### src/rtl/module_monitor_reloj.sv
// Frequency/activity monitor: counts synchronized rising edges of sig_in over a
// fixed gate window of clk cycles and flags whether the count is in range.
module module_monitor_reloj #(
  parameter int GATE_CYCLES = 100_000,
  parameter int CNT_W       = 17,
  parameter int EXP_MIN     = 9_990,
  parameter int EXP_MAX     = 10_010
) (
  input  logic             clk,
  input  logic             rst,
  input  logic             en,
  input  logic             sig_in,
  output logic [CNT_W-1:0] count_out,
  output logic             valid,
  output logic             pass,
  output logic             fail,
  output logic [1:0]       led
);

  localparam int                GATE_W    = $clog2(GATE_CYCLES + 1);
  localparam logic [GATE_W-1:0] GATE_LOAD = GATE_W'(GATE_CYCLES - 1);
  localparam logic [CNT_W-1:0]  CNT_MAX   = '1;
  localparam logic [CNT_W-1:0]  MIN_C     = CNT_W'(EXP_MIN);
  localparam logic [CNT_W-1:0]  MAX_C     = CNT_W'(EXP_MAX);

  typedef enum logic [1:0] {
    IDLE,
    MEASURE,
    EVAL
  } state_t;

  state_t              state_q, state_d;
  logic                s1_q, s2_q, s3_q;
  logic                rise;
  logic                in_range;
  logic [GATE_W-1:0]   gate_q, gate_d;
  logic [CNT_W-1:0]    edges_q, edges_d;
  logic [CNT_W-1:0]    count_q, count_d;
  logic                valid_q, valid_d;
  logic                pass_q, pass_d;
  logic                fail_q, fail_d;
  logic [1:0]          led_q, led_d;

  assign rise     = s2_q & ~s3_q;
  assign in_range = (edges_q >= MIN_C) && (edges_q <= MAX_C);

  always_comb begin
    state_d = state_q;
    gate_d  = gate_q;
    edges_d = edges_q;
    count_d = count_q;
    valid_d = 1'b0;
    pass_d  = pass_q;
    fail_d  = fail_q;
    case (state_q)
      IDLE: begin
        if (en) begin
          state_d = MEASURE;
          gate_d  = GATE_LOAD;
          edges_d = '0;
        end
      end
      MEASURE: begin
        // Dropping en abandons the window; the published results stay untouched.
        if (!en) begin
          state_d = IDLE;
          edges_d = '0;
        end else begin
          if (rise && (edges_q != CNT_MAX)) begin
            edges_d = edges_q + 1'b1;
          end
          if (gate_q == '0) begin
            state_d = EVAL;
          end else begin
            gate_d = gate_q - 1'b1;
          end
        end
      end
      EVAL: begin
        count_d = edges_q;
        valid_d = 1'b1;
        pass_d  = in_range;
        fail_d  = ~in_range;
        if (en) begin
          state_d = MEASURE;
          gate_d  = GATE_LOAD;
          edges_d = '0;
        end else begin
          state_d = IDLE;
        end
      end
      default: begin
        state_d = IDLE;
      end
    endcase
    led_d = {fail_d, pass_d};
  end

  always_ff @(posedge clk or posedge rst) begin
    if (rst) begin
      state_q <= IDLE;
      s1_q    <= 1'b0;
      s2_q    <= 1'b0;
      s3_q    <= 1'b0;
      gate_q  <= '0;
      edges_q <= '0;
      count_q <= '0;
      valid_q <= 1'b0;
      pass_q  <= 1'b0;
      fail_q  <= 1'b0;
      led_q   <= 2'b00;
    end else begin
      state_q <= state_d;
      s1_q    <= sig_in;
      s2_q    <= s1_q;
      s3_q    <= s2_q;
      gate_q  <= gate_d;
      edges_q <= edges_d;
      count_q <= count_d;
      valid_q <= valid_d;
      pass_q  <= pass_d;
      fail_q  <= fail_d;
      led_q   <= led_d;
    end
  end

  assign count_out = count_q;
  assign valid     = valid_q;
  assign pass      = pass_q;
  assign fail      = fail_q;
  assign led       = led_q;

endmodule

### config.mk
export PLATFORM = ihp-sg13g2
export DESIGN_NAME = module_monitor_reloj
export DESIGN_NICKNAME = d
export VERILOG_FILES = /design/src/rtl/module_monitor_reloj.sv
export SDC_FILE = /design/constraint.sdc
export NUM_CORES = 1
export LEC_CHECK = 0
export BUFFER_PORTS_ARGS = -buffer_cell sg13g2_buf_2
export CAP_MARGIN = 20
export CELL_PAD_IN_SITES_DETAIL_PLACEMENT = 0
export CELL_PAD_IN_SITES_GLOBAL_PLACEMENT = 1
export CORE_UTILIZATION = 48
export CTS_CLUSTER_DIAMETER = 40
export DETAILED_ROUTE_END_ITERATION = 8
export MAX_ROUTING_LAYER = Metal4
export PLACE_DENSITY = 0.85
export SLEW_MARGIN = 20
export SYNTH_ARGS = -nofsm -noshare
export SYNTH_HDL_FRONTEND = slang
export SYNTH_SLANG_ARGS = --single-unit
### constraint.sdc
create_clock -name clk -period 2 [get_ports clk]
set_clock_uncertainty 0.15 [all_clocks]
set_input_delay 0.2 -clock clk [delete_from_list [all_inputs] [get_ports clk]]
set_output_delay 0.2 -clock clk [all_outputs]
set_load 0.03 [all_outputs]
==> metrics.yaml, run 1 <==
tightestPinTransition_ns: 0.4111
ant_nets: 0
ys_top_cells_by_area: "dfrbpq_1 (53%), o21ai_1 (5.0%), mux2_1 (4.3%)"
numClockSinks: 59
crit_start: "edges_q[1]"
cts_buffers: 17
crit_type: "register to register"
cp-endpoint: "edges_q[10]"
ys_warn_count: 1
critPathLaunchType: "register"
grt_overflow: 0
max_freq_mhz: 620.2
crit_fanout: 7
post_drt_wl_per_cell_um: 25.29
cts_tree: "built"
io_buffer_count: 25
yosys-mux-area-fraction: 0.04328
wl_metal2_mm: 5.142
tns_ns: 0
rows: 27
io_pins: 26
failed_checks: "max-fanout violations"
route.metal3.wl_mm: 4.149
cts_resized: 0
cp-end-kind: "register"
yosysTopAreaCell: "dfrbpq_1"
track_usage: 0.09642
netlist_area_um2: 5450
setup_violations: 0
drtPass1Iterations: 5
syn-mean-instance-area_um2: 17.19
leakage_nw: 322.9
fin_crit_ns: 1.612
maxCapViolCount: 0
r2r_slack_ns: 0.39
synth_comb_area_leader: "simple AND/OR/NAND/NOR gates"
synth-seq-area-share: 0.5303
rsz0062_at_grt: "no"
drv_fanout: 1
initial_core_util: 0.5034
yosysUniqueCellTypes: 35
dieArea_um2: 20040
wl_metal4_um: 189
status: "finished, violations left"
grt_pass1_wl_mm: 15.68
finalWirelength_mm: 9.482
vdd_ir_drop_max_mv: 15.63
ff2ff_path_depth: 5
layout.nets: 376
cts_hold_buffers: 2
clk_pin_slew_ns: 0.03
antenna_found_initial: 0
powerDensity_nw_per_um2: 437.3
clk_latency_ns: 0.33
dp_hpwl_mm: 6.906
cp_data_arrival_time_ns: 1.68
place_congestion: 0.5561
post-cts-setup-buffers: 0
grt_max_degree: 17
drtIter0Drc: 184
syn_inst: 317
h-tree-depth: 4
ys_seq_elements: 59
core_um2: 10830
die_w_um: 141.6
n_antenna_cell: 0
synth_top_area_share: 0.5303
relSlewSlack: 0.8360
fin_crit_sh: 0.8062
root_buffer: "buf_4"
viasPerCell: 6.667
maxSlewViolCount: 0
fp.dieH_um: 141.6
holdCritPathClass: "input port to asynchronous set/reset pin"
synth-simple-area-share: 0.2623
r2r-end: "edges_q[10]"
synth_compound_area_frac: 0.1198
timing.final.hold_violations: 0
rr_startpoint: "edges_q[1]"
drive_gt1_frac: 0.1440
synth_nets: 321
vias: 2500
power_mw: 2.692
grt_pass1_vias: 2477
cp.required_ns: 2.07
area_growth_pct: 12.95
drcViolationCount: 0
clockBufferDepth: 2
synth-xor-area-share: 0
tap_cells: 0
[final cells by class]
type	instances	area, µm²
Clock buffer	17	391.9
Clock inverter	5	27.22
Fill cell	604	4670
Inverter	17	94.35
Multi-Input combinational cell	226	2319
Sequential cell	59	2890
Timing Repair Buffer	51	433.6
[worst min-delay path by stage]
| stage | slack (ns) | depth (start not counted) | end | startpoint |
|---|---|---|---|---|
| 2_1_floorplan | 0.03 | 0 | s2_q | s1_q |
| 3_5_place_dp | 0.04 | 0 | s2_q | s1_q |
| 6_report | 0.01 | 2 | led[0] | rst |
| 5_1_grt | 0.01 | 2 | fail | rst |
| 3_3_place_gp | 0.03 | 0 | s2_q | s1_q |
| 4_1_cts | 0.009 | 2 | led[0] | rst |
[cell families (layout without fill, tap and decap cells)]
logic type,after synthesis,after routing
AOI/OAI and AO/OA,64,64
buffers and inverters,32,90
DFF,59,59
muxes,13,13
and+or+nand+nor,149,149
[state kept, by name, indices dropped and copies added (netlist names)]
name,flops
count_out,17
edges_q,17
gate_q,17
state_q,2
fail,1
led,1
s1_q,1
s2_q,1
s3_q,1
valid,1
[layer usage]
layer | global-route usage | vias to the layer above | part of all wire
Metal5 | - | - | 0
Metal4 | 0 | 0 | 0.020
Metal3 | 0.1055 | 50 | 0.44
Metal2 | 0.1811 | 1151 | 0.54
Metal1 | - | 1299 | -
[cell usage after synthesis]
cell      instances
or2_2             1
inv_2             1
nor2_1           23
a22oi_1           9
nand3b_1          1
nand3_1          14
nand4_1          12
nor2_2            1
inv_1            16
dfrbpq_1         59
nor2b_1           5
nor3_2            2
a21o_1           11
and2_1           10
a221oi_1          2
buf_1             6
and4_1            3
or3_1             4
nand2b_1          8
or4_1             2
buf_4             4
or3_2             2
nor3_1           16
nor4_2            2
o21ai_1          30
and3_1            3
nor4_1           11
nand2_1          23
a21oi_2           1
or2_1             4
mux2_1           13
buf_2             5
or4_2             1
nand2_2           1
a21oi_1          11
[through the flow]
stage	area [µm²]	hold WS [ns]	setup slack (ns)	utilization	instances
3_3_place_gp	5704	0.03447	0.4549	0.5269	351
5_1_grt	6156	0.01010	0.2626	0.5686	375
6_report	6156	0.01100	0.3877	0.5686	375
2_1_floorplan	5450	0.03358	0.4073	-	317
4_1_cts	6156	0.008998	0.3941	0.5686	375
3_5_place_dp	5704	0.03661	0.4153	0.5269	351
[worst max-delay path: stages, from the launching register on]
cell	delay (ns)
dfrbpq_1	0.24
nand4_1	0.29
nor3_1	0.42
nand3_1	0.19
nor3_1	0.11
a21o_1	0.09
[where the power goes]
group          internal (mW)  total [mW]  switching [mW]
logic                 0.0327      0.0991          0.0664
clock network          0.609       0.947           0.337
registers               1.62        1.65          0.0293
total                   2.26        2.69           0.433
[cell usage in the layout, fill, tap and decap left out, drive strengths merged, types with 13 or more instances in the layout]
cell,n
buf,66
dfrbpq,59
o21ai,30
nor2,24
nand2,24
inv,22
nor3,18
nand3,14
mux2,13
nor4,13
(Power assumes the default switching activity.)
==> inputs of run 2 (changes only) <==
--- a/config.mk
+++ b/config.mk
@@ -5,15 +5,16 @@
 export SDC_FILE = /design/constraint.sdc
 export NUM_CORES = 1
 export LEC_CHECK = 0
+export ABC_AREA = 1
 export BUFFER_PORTS_ARGS = -buffer_cell sg13g2_buf_2
 export CAP_MARGIN = 20
 export CELL_PAD_IN_SITES_DETAIL_PLACEMENT = 0
 export CELL_PAD_IN_SITES_GLOBAL_PLACEMENT = 1
-export CORE_UTILIZATION = 48
+export CORE_UTILIZATION = 46
 export CTS_CLUSTER_DIAMETER = 40
 export DETAILED_ROUTE_END_ITERATION = 8
 export MAX_ROUTING_LAYER = Metal4
-export PLACE_DENSITY = 0.85
+export PLACE_DENSITY = 0.84
 export SLEW_MARGIN = 20
 export SYNTH_ARGS = -nofsm -noshare
 export SYNTH_HDL_FRONTEND = slang
==> constraint.sdc (replaced) <==
create_clock -name clk -period 1.69 [get_ports clk]
set_clock_uncertainty 0.15 [all_clocks]
set_input_delay 0.169 -clock clk [delete_from_list [all_inputs] [get_ports clk]]
set_output_delay 0.169 -clock clk [all_outputs]
set_load 0.03 [all_outputs]
==> run 2 against run 1 <==
  * The flow finishes with violations (max-fanout violations, negative setup slack)
  * Die area grew 2.2%
  * Combinational power grew to 4.3 times the previous value
  * Critical path depth grew 11
  * Count of clock-buffer cells in the layout is the same
  * Hold slack gained 0.0088 ns
  * Sequential power grew 24%
  * Cell count grew 30%
  * Synthesized cell count grew 16%
  * Non-clock buffer count grew 60
  * Highest routed layer unchanged
==> metrics.yaml, run 2 <==
status: "finished, violations left"
failed_checks: "max-fanout violations, negative setup slack"
fin_crit_sh: 1.080
timing.final.hold_violations: 0
cts_buffers: 17
netlist_area_um2: 5376
vdd_ir_drop_max_mv: 4.400
layout.nets: 487
rsz0062_at_grt: "yes"
dp_hpwl_mm: 6.729
post_drt_wl_per_cell_um: 19.13
synth-xor-area-share: 0
pre_cts_ws_ns: -0.1278
root_buffer: "buf_4"
holdCritPathClass: "input port to asynchronous set/reset pin"
synth-seq-area-share: 0.5376
yosysTopAreaCell: "dfrbpq_1"
synth_nets: 372
cp-end-kind: "register"
fin_crit_ns: 1.825
synth_common_cells: "nand2_1 (113), dfrbpq_1 (59), nand3_1 (48)"
h-tree-depth: 4
initial_core_util: 0.4724
drive_gt1_frac: 0.2593
r2r-end: "edges_q[15]"
rr_startpoint: "edges_q[0]"
grt_pass1_vias: 2649
yosysUniqueCellTypes: 20
layout_commonest_cell: "buf_1"
synth_compound_area_frac: 0.04792
cp-endpoint: "edges_q[15]"
drcViolationCount: 0
powerDensity_nw_per_um2: 519.5
grt_max_degree: 17
cts_tree: "built"
fillers: 606
grt_pass1_wl_mm: 15.21
setup_violations: 34
dieArea_um2: 20480
place_congestion: 0.5532
io_pins: 26
numClockSinks: 59
antenna_found_initial: 0
yosys-mux-area-fraction: 0.01687
crit_type: "register to register"
multi_input_area_um2: 2348
track_usage: 0.09137
drtIter0Drc: 137
synth_ff_type: "dfrbpq_1"
tns_ns: -3.316
tap_cells: 0
io_buffer_count: 25
r2r_slack_ns: -0.14
syn-mean-instance-area_um2: 14.61
drtPass1Iterations: 4
max_freq_mhz: 547.8
synth-simple-area-share: 0.3338
tightestPinTransition_ns: 0.2376
fin_ws_ns: -0.1355
clockBufferDepth: 2
clk_latency_ns: 0.33
ys_top_cells_by_area: "dfrbpq_1 (54%), nand2_1 (15%), nand3_1 (8.1%)"
clk_pin_slew_ns: 0.03
crit_fanout: 5
rows: 28
fp.dieH_um: 143.1
finalWirelength_mm: 9.299
critPathLaunchType: "register"
grt_overflow: 0
synth_top_area_share: 0.5376
syn_inst: 368
n_antenna_cell: 0
crit_start: "edges_q[0]"
synth_comb_area_leader: "simple AND/OR/NAND/NOR gates"
yosysMostFrequentCell: "nand2_1"
leakage_nw: 321.6
ff2ff_path_depth: 16
die_w_um: 143.1
core_um2: 11380
drv_fanout: 1
relSlewSlack: 0.9052
ys_seq_elements: 59
maxSlewViolCount: 0
viasPerCell: 5.412
area_growth_pct: 28.75
cp.required_ns: 1.75
ant_nets: 0
layout_common_cells: "buf_1 (68), nand2_1 (62), dfrbpq_1 (56), nand2_2 (55), nand3_1 (48)"
regArea_um2: 2896
maxCapViolCount: 0
vias: 2630
ys_warn_count: 1
cp_data_arrival_time_ns: 1.89
[run 2: power by group]
part	internal, mW	switching (mW)
Clock	0.720	0.401
Sequential	2.01	0.0399
Combinational	0.182	0.241
Total	2.91	0.682
[run 2: worst min-delay path by stage]
stage | start | endpoint | slack, ns | depth (start not counted)
after global routing | rst | s1_q | 0.01 | 2
after floorplan | s1_q | s2_q | 0.03 | 0
after global placement | s1_q | s2_q | 0.04 | 0
after detailed placement | s1_q | s2_q | 0.04 | 0
final | rst | gate_q[14] | 0.02 | 2
after CTS | rst | s1_q | 0.01 | 2
[run 2: kinds of logic after synthesis]
logic type,after synthesis
and+or+nand+nor,220
muxes,5
AOI/OAI and AO/OA,28
buffers and inverters,56
DFF,59
[run 2: critical path, stage by stage (launching register included)]
cell	delay, ns
dfrbpq_1	0.19
nand2_2	0.06
nor2_2	0.07
nand4_1	0.09
buf_2	0.11
nor3_2	0.10
nand4_1	0.11
buf_2	0.12
nor3_2	0.11
nand3_1	0.12
nand2_1	0.06
nand2_2	0.05
nand2_2	0.07
nand2_2	0.10
buf_1	0.12
nand2_2	0.04
nand2_1	0.04
[run 2: through the flow]
stage	instance area, µm²	hold WS (ns)	util	power (mW)	cells
4_1_cts	6741	0.01074	0.5923	3.569	482
2_1_floorplan	5440	0.03358	-	2.278	368
3_3_place_gp	6062	0.03736	0.5327	2.392	444
5_1_grt	6922	0.01173	0.6083	3.744	486
3_5_place_dp	6062	0.03614	0.5327	2.399	444
6_report	6922	0.01977	0.6083	3.596	486
[run 2: routing by layer]
metal | routed length [µm] | up-vias | GRT usage | part of all wire
Metal1 | - | 1461 | - | -
Metal5 | 0 | - | - | 0
Metal3 | 3990 | 45 | 0.1032 | 0.43
Metal2 | 5024 | 1124 | 0.1667 | 0.54
Metal4 | 285 | 0 | 0.0006842 | 0.031
[run 2: cell type report]
type / count / area share
clock buffers: 17 / 0.05662
clock inverters: 5 / 0.003932
inverters: 41 / 0.03250
multi-input cells: 253 / 0.3392
flip-flops and latches: 59 / 0.4183
repair buffers: 111 / 0.1494
[run 2: repair_timing]
action / CTS / global route
hold buffers: 2 / 0
gates cloned: 0 / 0
resized for setup: 26 / 34
endpoints found under the hold margin: 3 / 0
pin swaps: 1 / 4
setup buffers: 17 / 7
endpoints found under the setup margin: 30 / 36
==> inputs of run 3 (changes only) <==
--- a/config.mk
+++ b/config.mk
@@ -6,15 +6,16 @@
 export NUM_CORES = 1
 export LEC_CHECK = 0
 export ABC_AREA = 1
-export BUFFER_PORTS_ARGS = -buffer_cell sg13g2_buf_2
 export CAP_MARGIN = 20
 export CELL_PAD_IN_SITES_DETAIL_PLACEMENT = 0
 export CELL_PAD_IN_SITES_GLOBAL_PLACEMENT = 1
-export CORE_UTILIZATION = 46
+export CORE_UTILIZATION = 50
+export CTS_BUF_LIST = sg13g2_buf_2 sg13g2_buf_4 sg13g2_buf_8
 export CTS_CLUSTER_DIAMETER = 40
 export DETAILED_ROUTE_END_ITERATION = 8
+export DONT_BUFFER_PORTS = 1
 export MAX_ROUTING_LAYER = Metal4
-export PLACE_DENSITY = 0.84
+export PLACE_DENSITY = 0.87
 export SLEW_MARGIN = 20
 export SYNTH_ARGS = -nofsm -noshare
 export SYNTH_HDL_FRONTEND = slang
==> run 3 against run 2 <==
  * Critical path depth shrank 3
  * Non-clock buffer count fell by 21
  * Cell area fell by 3.6%
  * Routed wire length is 0.63% higher
  * Critical path type unchanged
  * The run still ends with max-fanout violations, negative setup slack unresolved
  * Critical endpoint is now gate_q[1]
==> metrics.yaml, run 3 (synthesized netlist as in run 2, its figures left out) <==
crit_fanout: 6
area_growth_pct: 24.13
fin_ws_ns: -0.08513
grt_pass1_vias: 2647
pwr-share-clk: 0.313
max_freq_mhz: 563.3
tns_ns: -2.313
maxCapViolCount: 0
fin_crit_sh: 1.050
dp.cells: 417
clk_latency_ns: 0.33
status: "finished, violations left"
timing.final.hold_violations: 0
io_buffer_count: 0
io_pins: 26
antenna_found_initial: 0
place_area_um2: 5822
tap_cells: 0
n_antenna_cell: 0
slowest_delay_ns: 0.18
fp.dieH_um: 138.7
viasPerCell: 5.615
drv_fanout: 1
post_drt_wl_per_cell_um: 20.12
place_congestion: 0.5603
drive_gt1_frac: 0.2043
tightestPinTransition_ns: 0.2740
drtIter0Drc: 144
grt_overflow: 0
pre_cts_ws_ns: -0.06158
cp-end-kind: "register"
clockBufferDepth: 2
cts_buffers: 17
wl_metal4_um: 231
power_mw: 3.580
leakage_nw: 277.4
crit_chain: "nor2_2, nand4_1, nor3_2, nand3_1, nor3_2, nand3_1, nor3_2, nand3_1, nand2_2, nand2_2, buf_8, nand2_2, nand2_2"
initial_core_util: 0.5104
crit_path_top_delay_cell: "dfrbpq_2"
fin_cells: 465
setup_violations: 34
crit_family: "simple AND/OR/NAND/NOR gates"
seq_power_share: 0.574
drcViolationCount: 0
clk_pin_slew_ns: 0.03
cts_tree: "built"
dp_hpwl_mm: 6.619
drtPass1Iterations: 4
p_switching_mw: 0.6818
hold-worst-slack_ns: 0.03837
combinationalPowerShare: 0.112
layout_common_cells: "buf_1 (73), nand2_1 (66), dfrbpq_1 (53), nand2_2 (51), nand3_1 (48)"
route.metal3.wl_mm: 3.928
post-route-util: 0.6336
cp_data_arrival_time_ns: 1.83
design_area_um2: 6673
ant_nets: 0
dieArea_um2: 19230
die_w_um: 138.7
path_buf_inv: 1
intPower_mw: 2.898
relSlewSlack: 0.8907
core_um2: 10530
fin_crit_ns: 1.775
maxSlewViolCount: 0
powerDensity_nw_per_um2: 536.4
cp.required_ns: 1.75
vias: 2611
cpMostUsedCell: "nand2_2"
track_usage: 0.09470
root_buffer: "buf_4"
wl_metal2_mm: 5.198
rsz0062_at_grt: "yes"
failed_checks: "max-fanout violations, negative setup slack"
rows: 27
holdCritPathClass: "input port to register"
crit_type: "register to register"
vdd_ir_drop_max_mv: 6.428
sw_frac_of_total: 0.1905
layout.nets: 466
layout_commonest_cell: "buf_1"
numClockSinks: 59
finalWirelength_mm: 9.358
grt_pass1_wl_mm: 15.11
grt_max_degree: 17
critPathLaunchType: "register"
h-tree-depth: 4
-- run 3: changes by cell type in the layout (fill, tap and decap cells not counted), sizes merged --
| cell | before | now |
|---|---|---|
| dlygate4sd3 | 2 | 5 |
| buf | 126 | 102 |
-- run 3: timing repair --
| item | 4_1_cts | 5_1_grt |
|---|---|---|
| pin swaps | 1 | 2 |
| hold endpoints to repair | 5 | 1 |
| hold buffers | 4 | 1 |
| endpoints found under the setup margin | 33 | 36 |
| resized for setup | 3 | 48 |
| setup buffers | 16 | 6 |
-- run 3: power by group through the flow --
stage / clock, mW / sequential (mW) / combinational [mW]
after floorplan: 0 / 2.07 / 0.210
after global placement: 0 / 2.07 / 0.326
after detailed placement: 0 / 2.07 / 0.331
after CTS: 1.14 / 2.05 / 0.351
after global routing: 1.20 / 2.06 / 0.443
final: 1.12 / 2.06 / 0.402
-- run 3: cell type report --
type                            count  area, µm²
Sequential cell                    59       2901
Inverter                           41      225.0
Timing Repair Buffer               90      800.2
Multi-Input combinational cell    253       2328
Clock buffer                       17      391.9
Fill cell                         550       3859
Clock inverter                      5      27.22
-- run 3: worst reg2reg max path: cells and delay by family, from the launching register on --
kind          cells  stage delay [ns]
flops             1             0.18
buf+inv           1             0.11
simple gates     12             1.20
-- run 3: final timing paths --
check | cells after the start | endpoint | slack [ns] | startpoint
worst min-delay path | 6 | edges_q[11] | 0.04 | en
worst min register to register | 0 | s2_q | 0.05 | s1_q
max in group asynchronous | 4 | count_out[0] | 0.59 | rst
worst max-delay path | 13 | gate_q[1] | -0.09 | gate_q[0]
worst max register to register | 13 | gate_q[1] | -0.09 | gate_q[0]
min in group asynchronous | 2 | edges_q[11] | 0.38 | rst
-- run 3: routing by layer --
layer,GRT usage,vias to the layer above,share of wire
Metal4,0,0,0.025
Metal1,-,1422,-
Metal5,-,-,0
Metal3,0.1033,51,0.42
Metal2,0.1779,1138,0.56
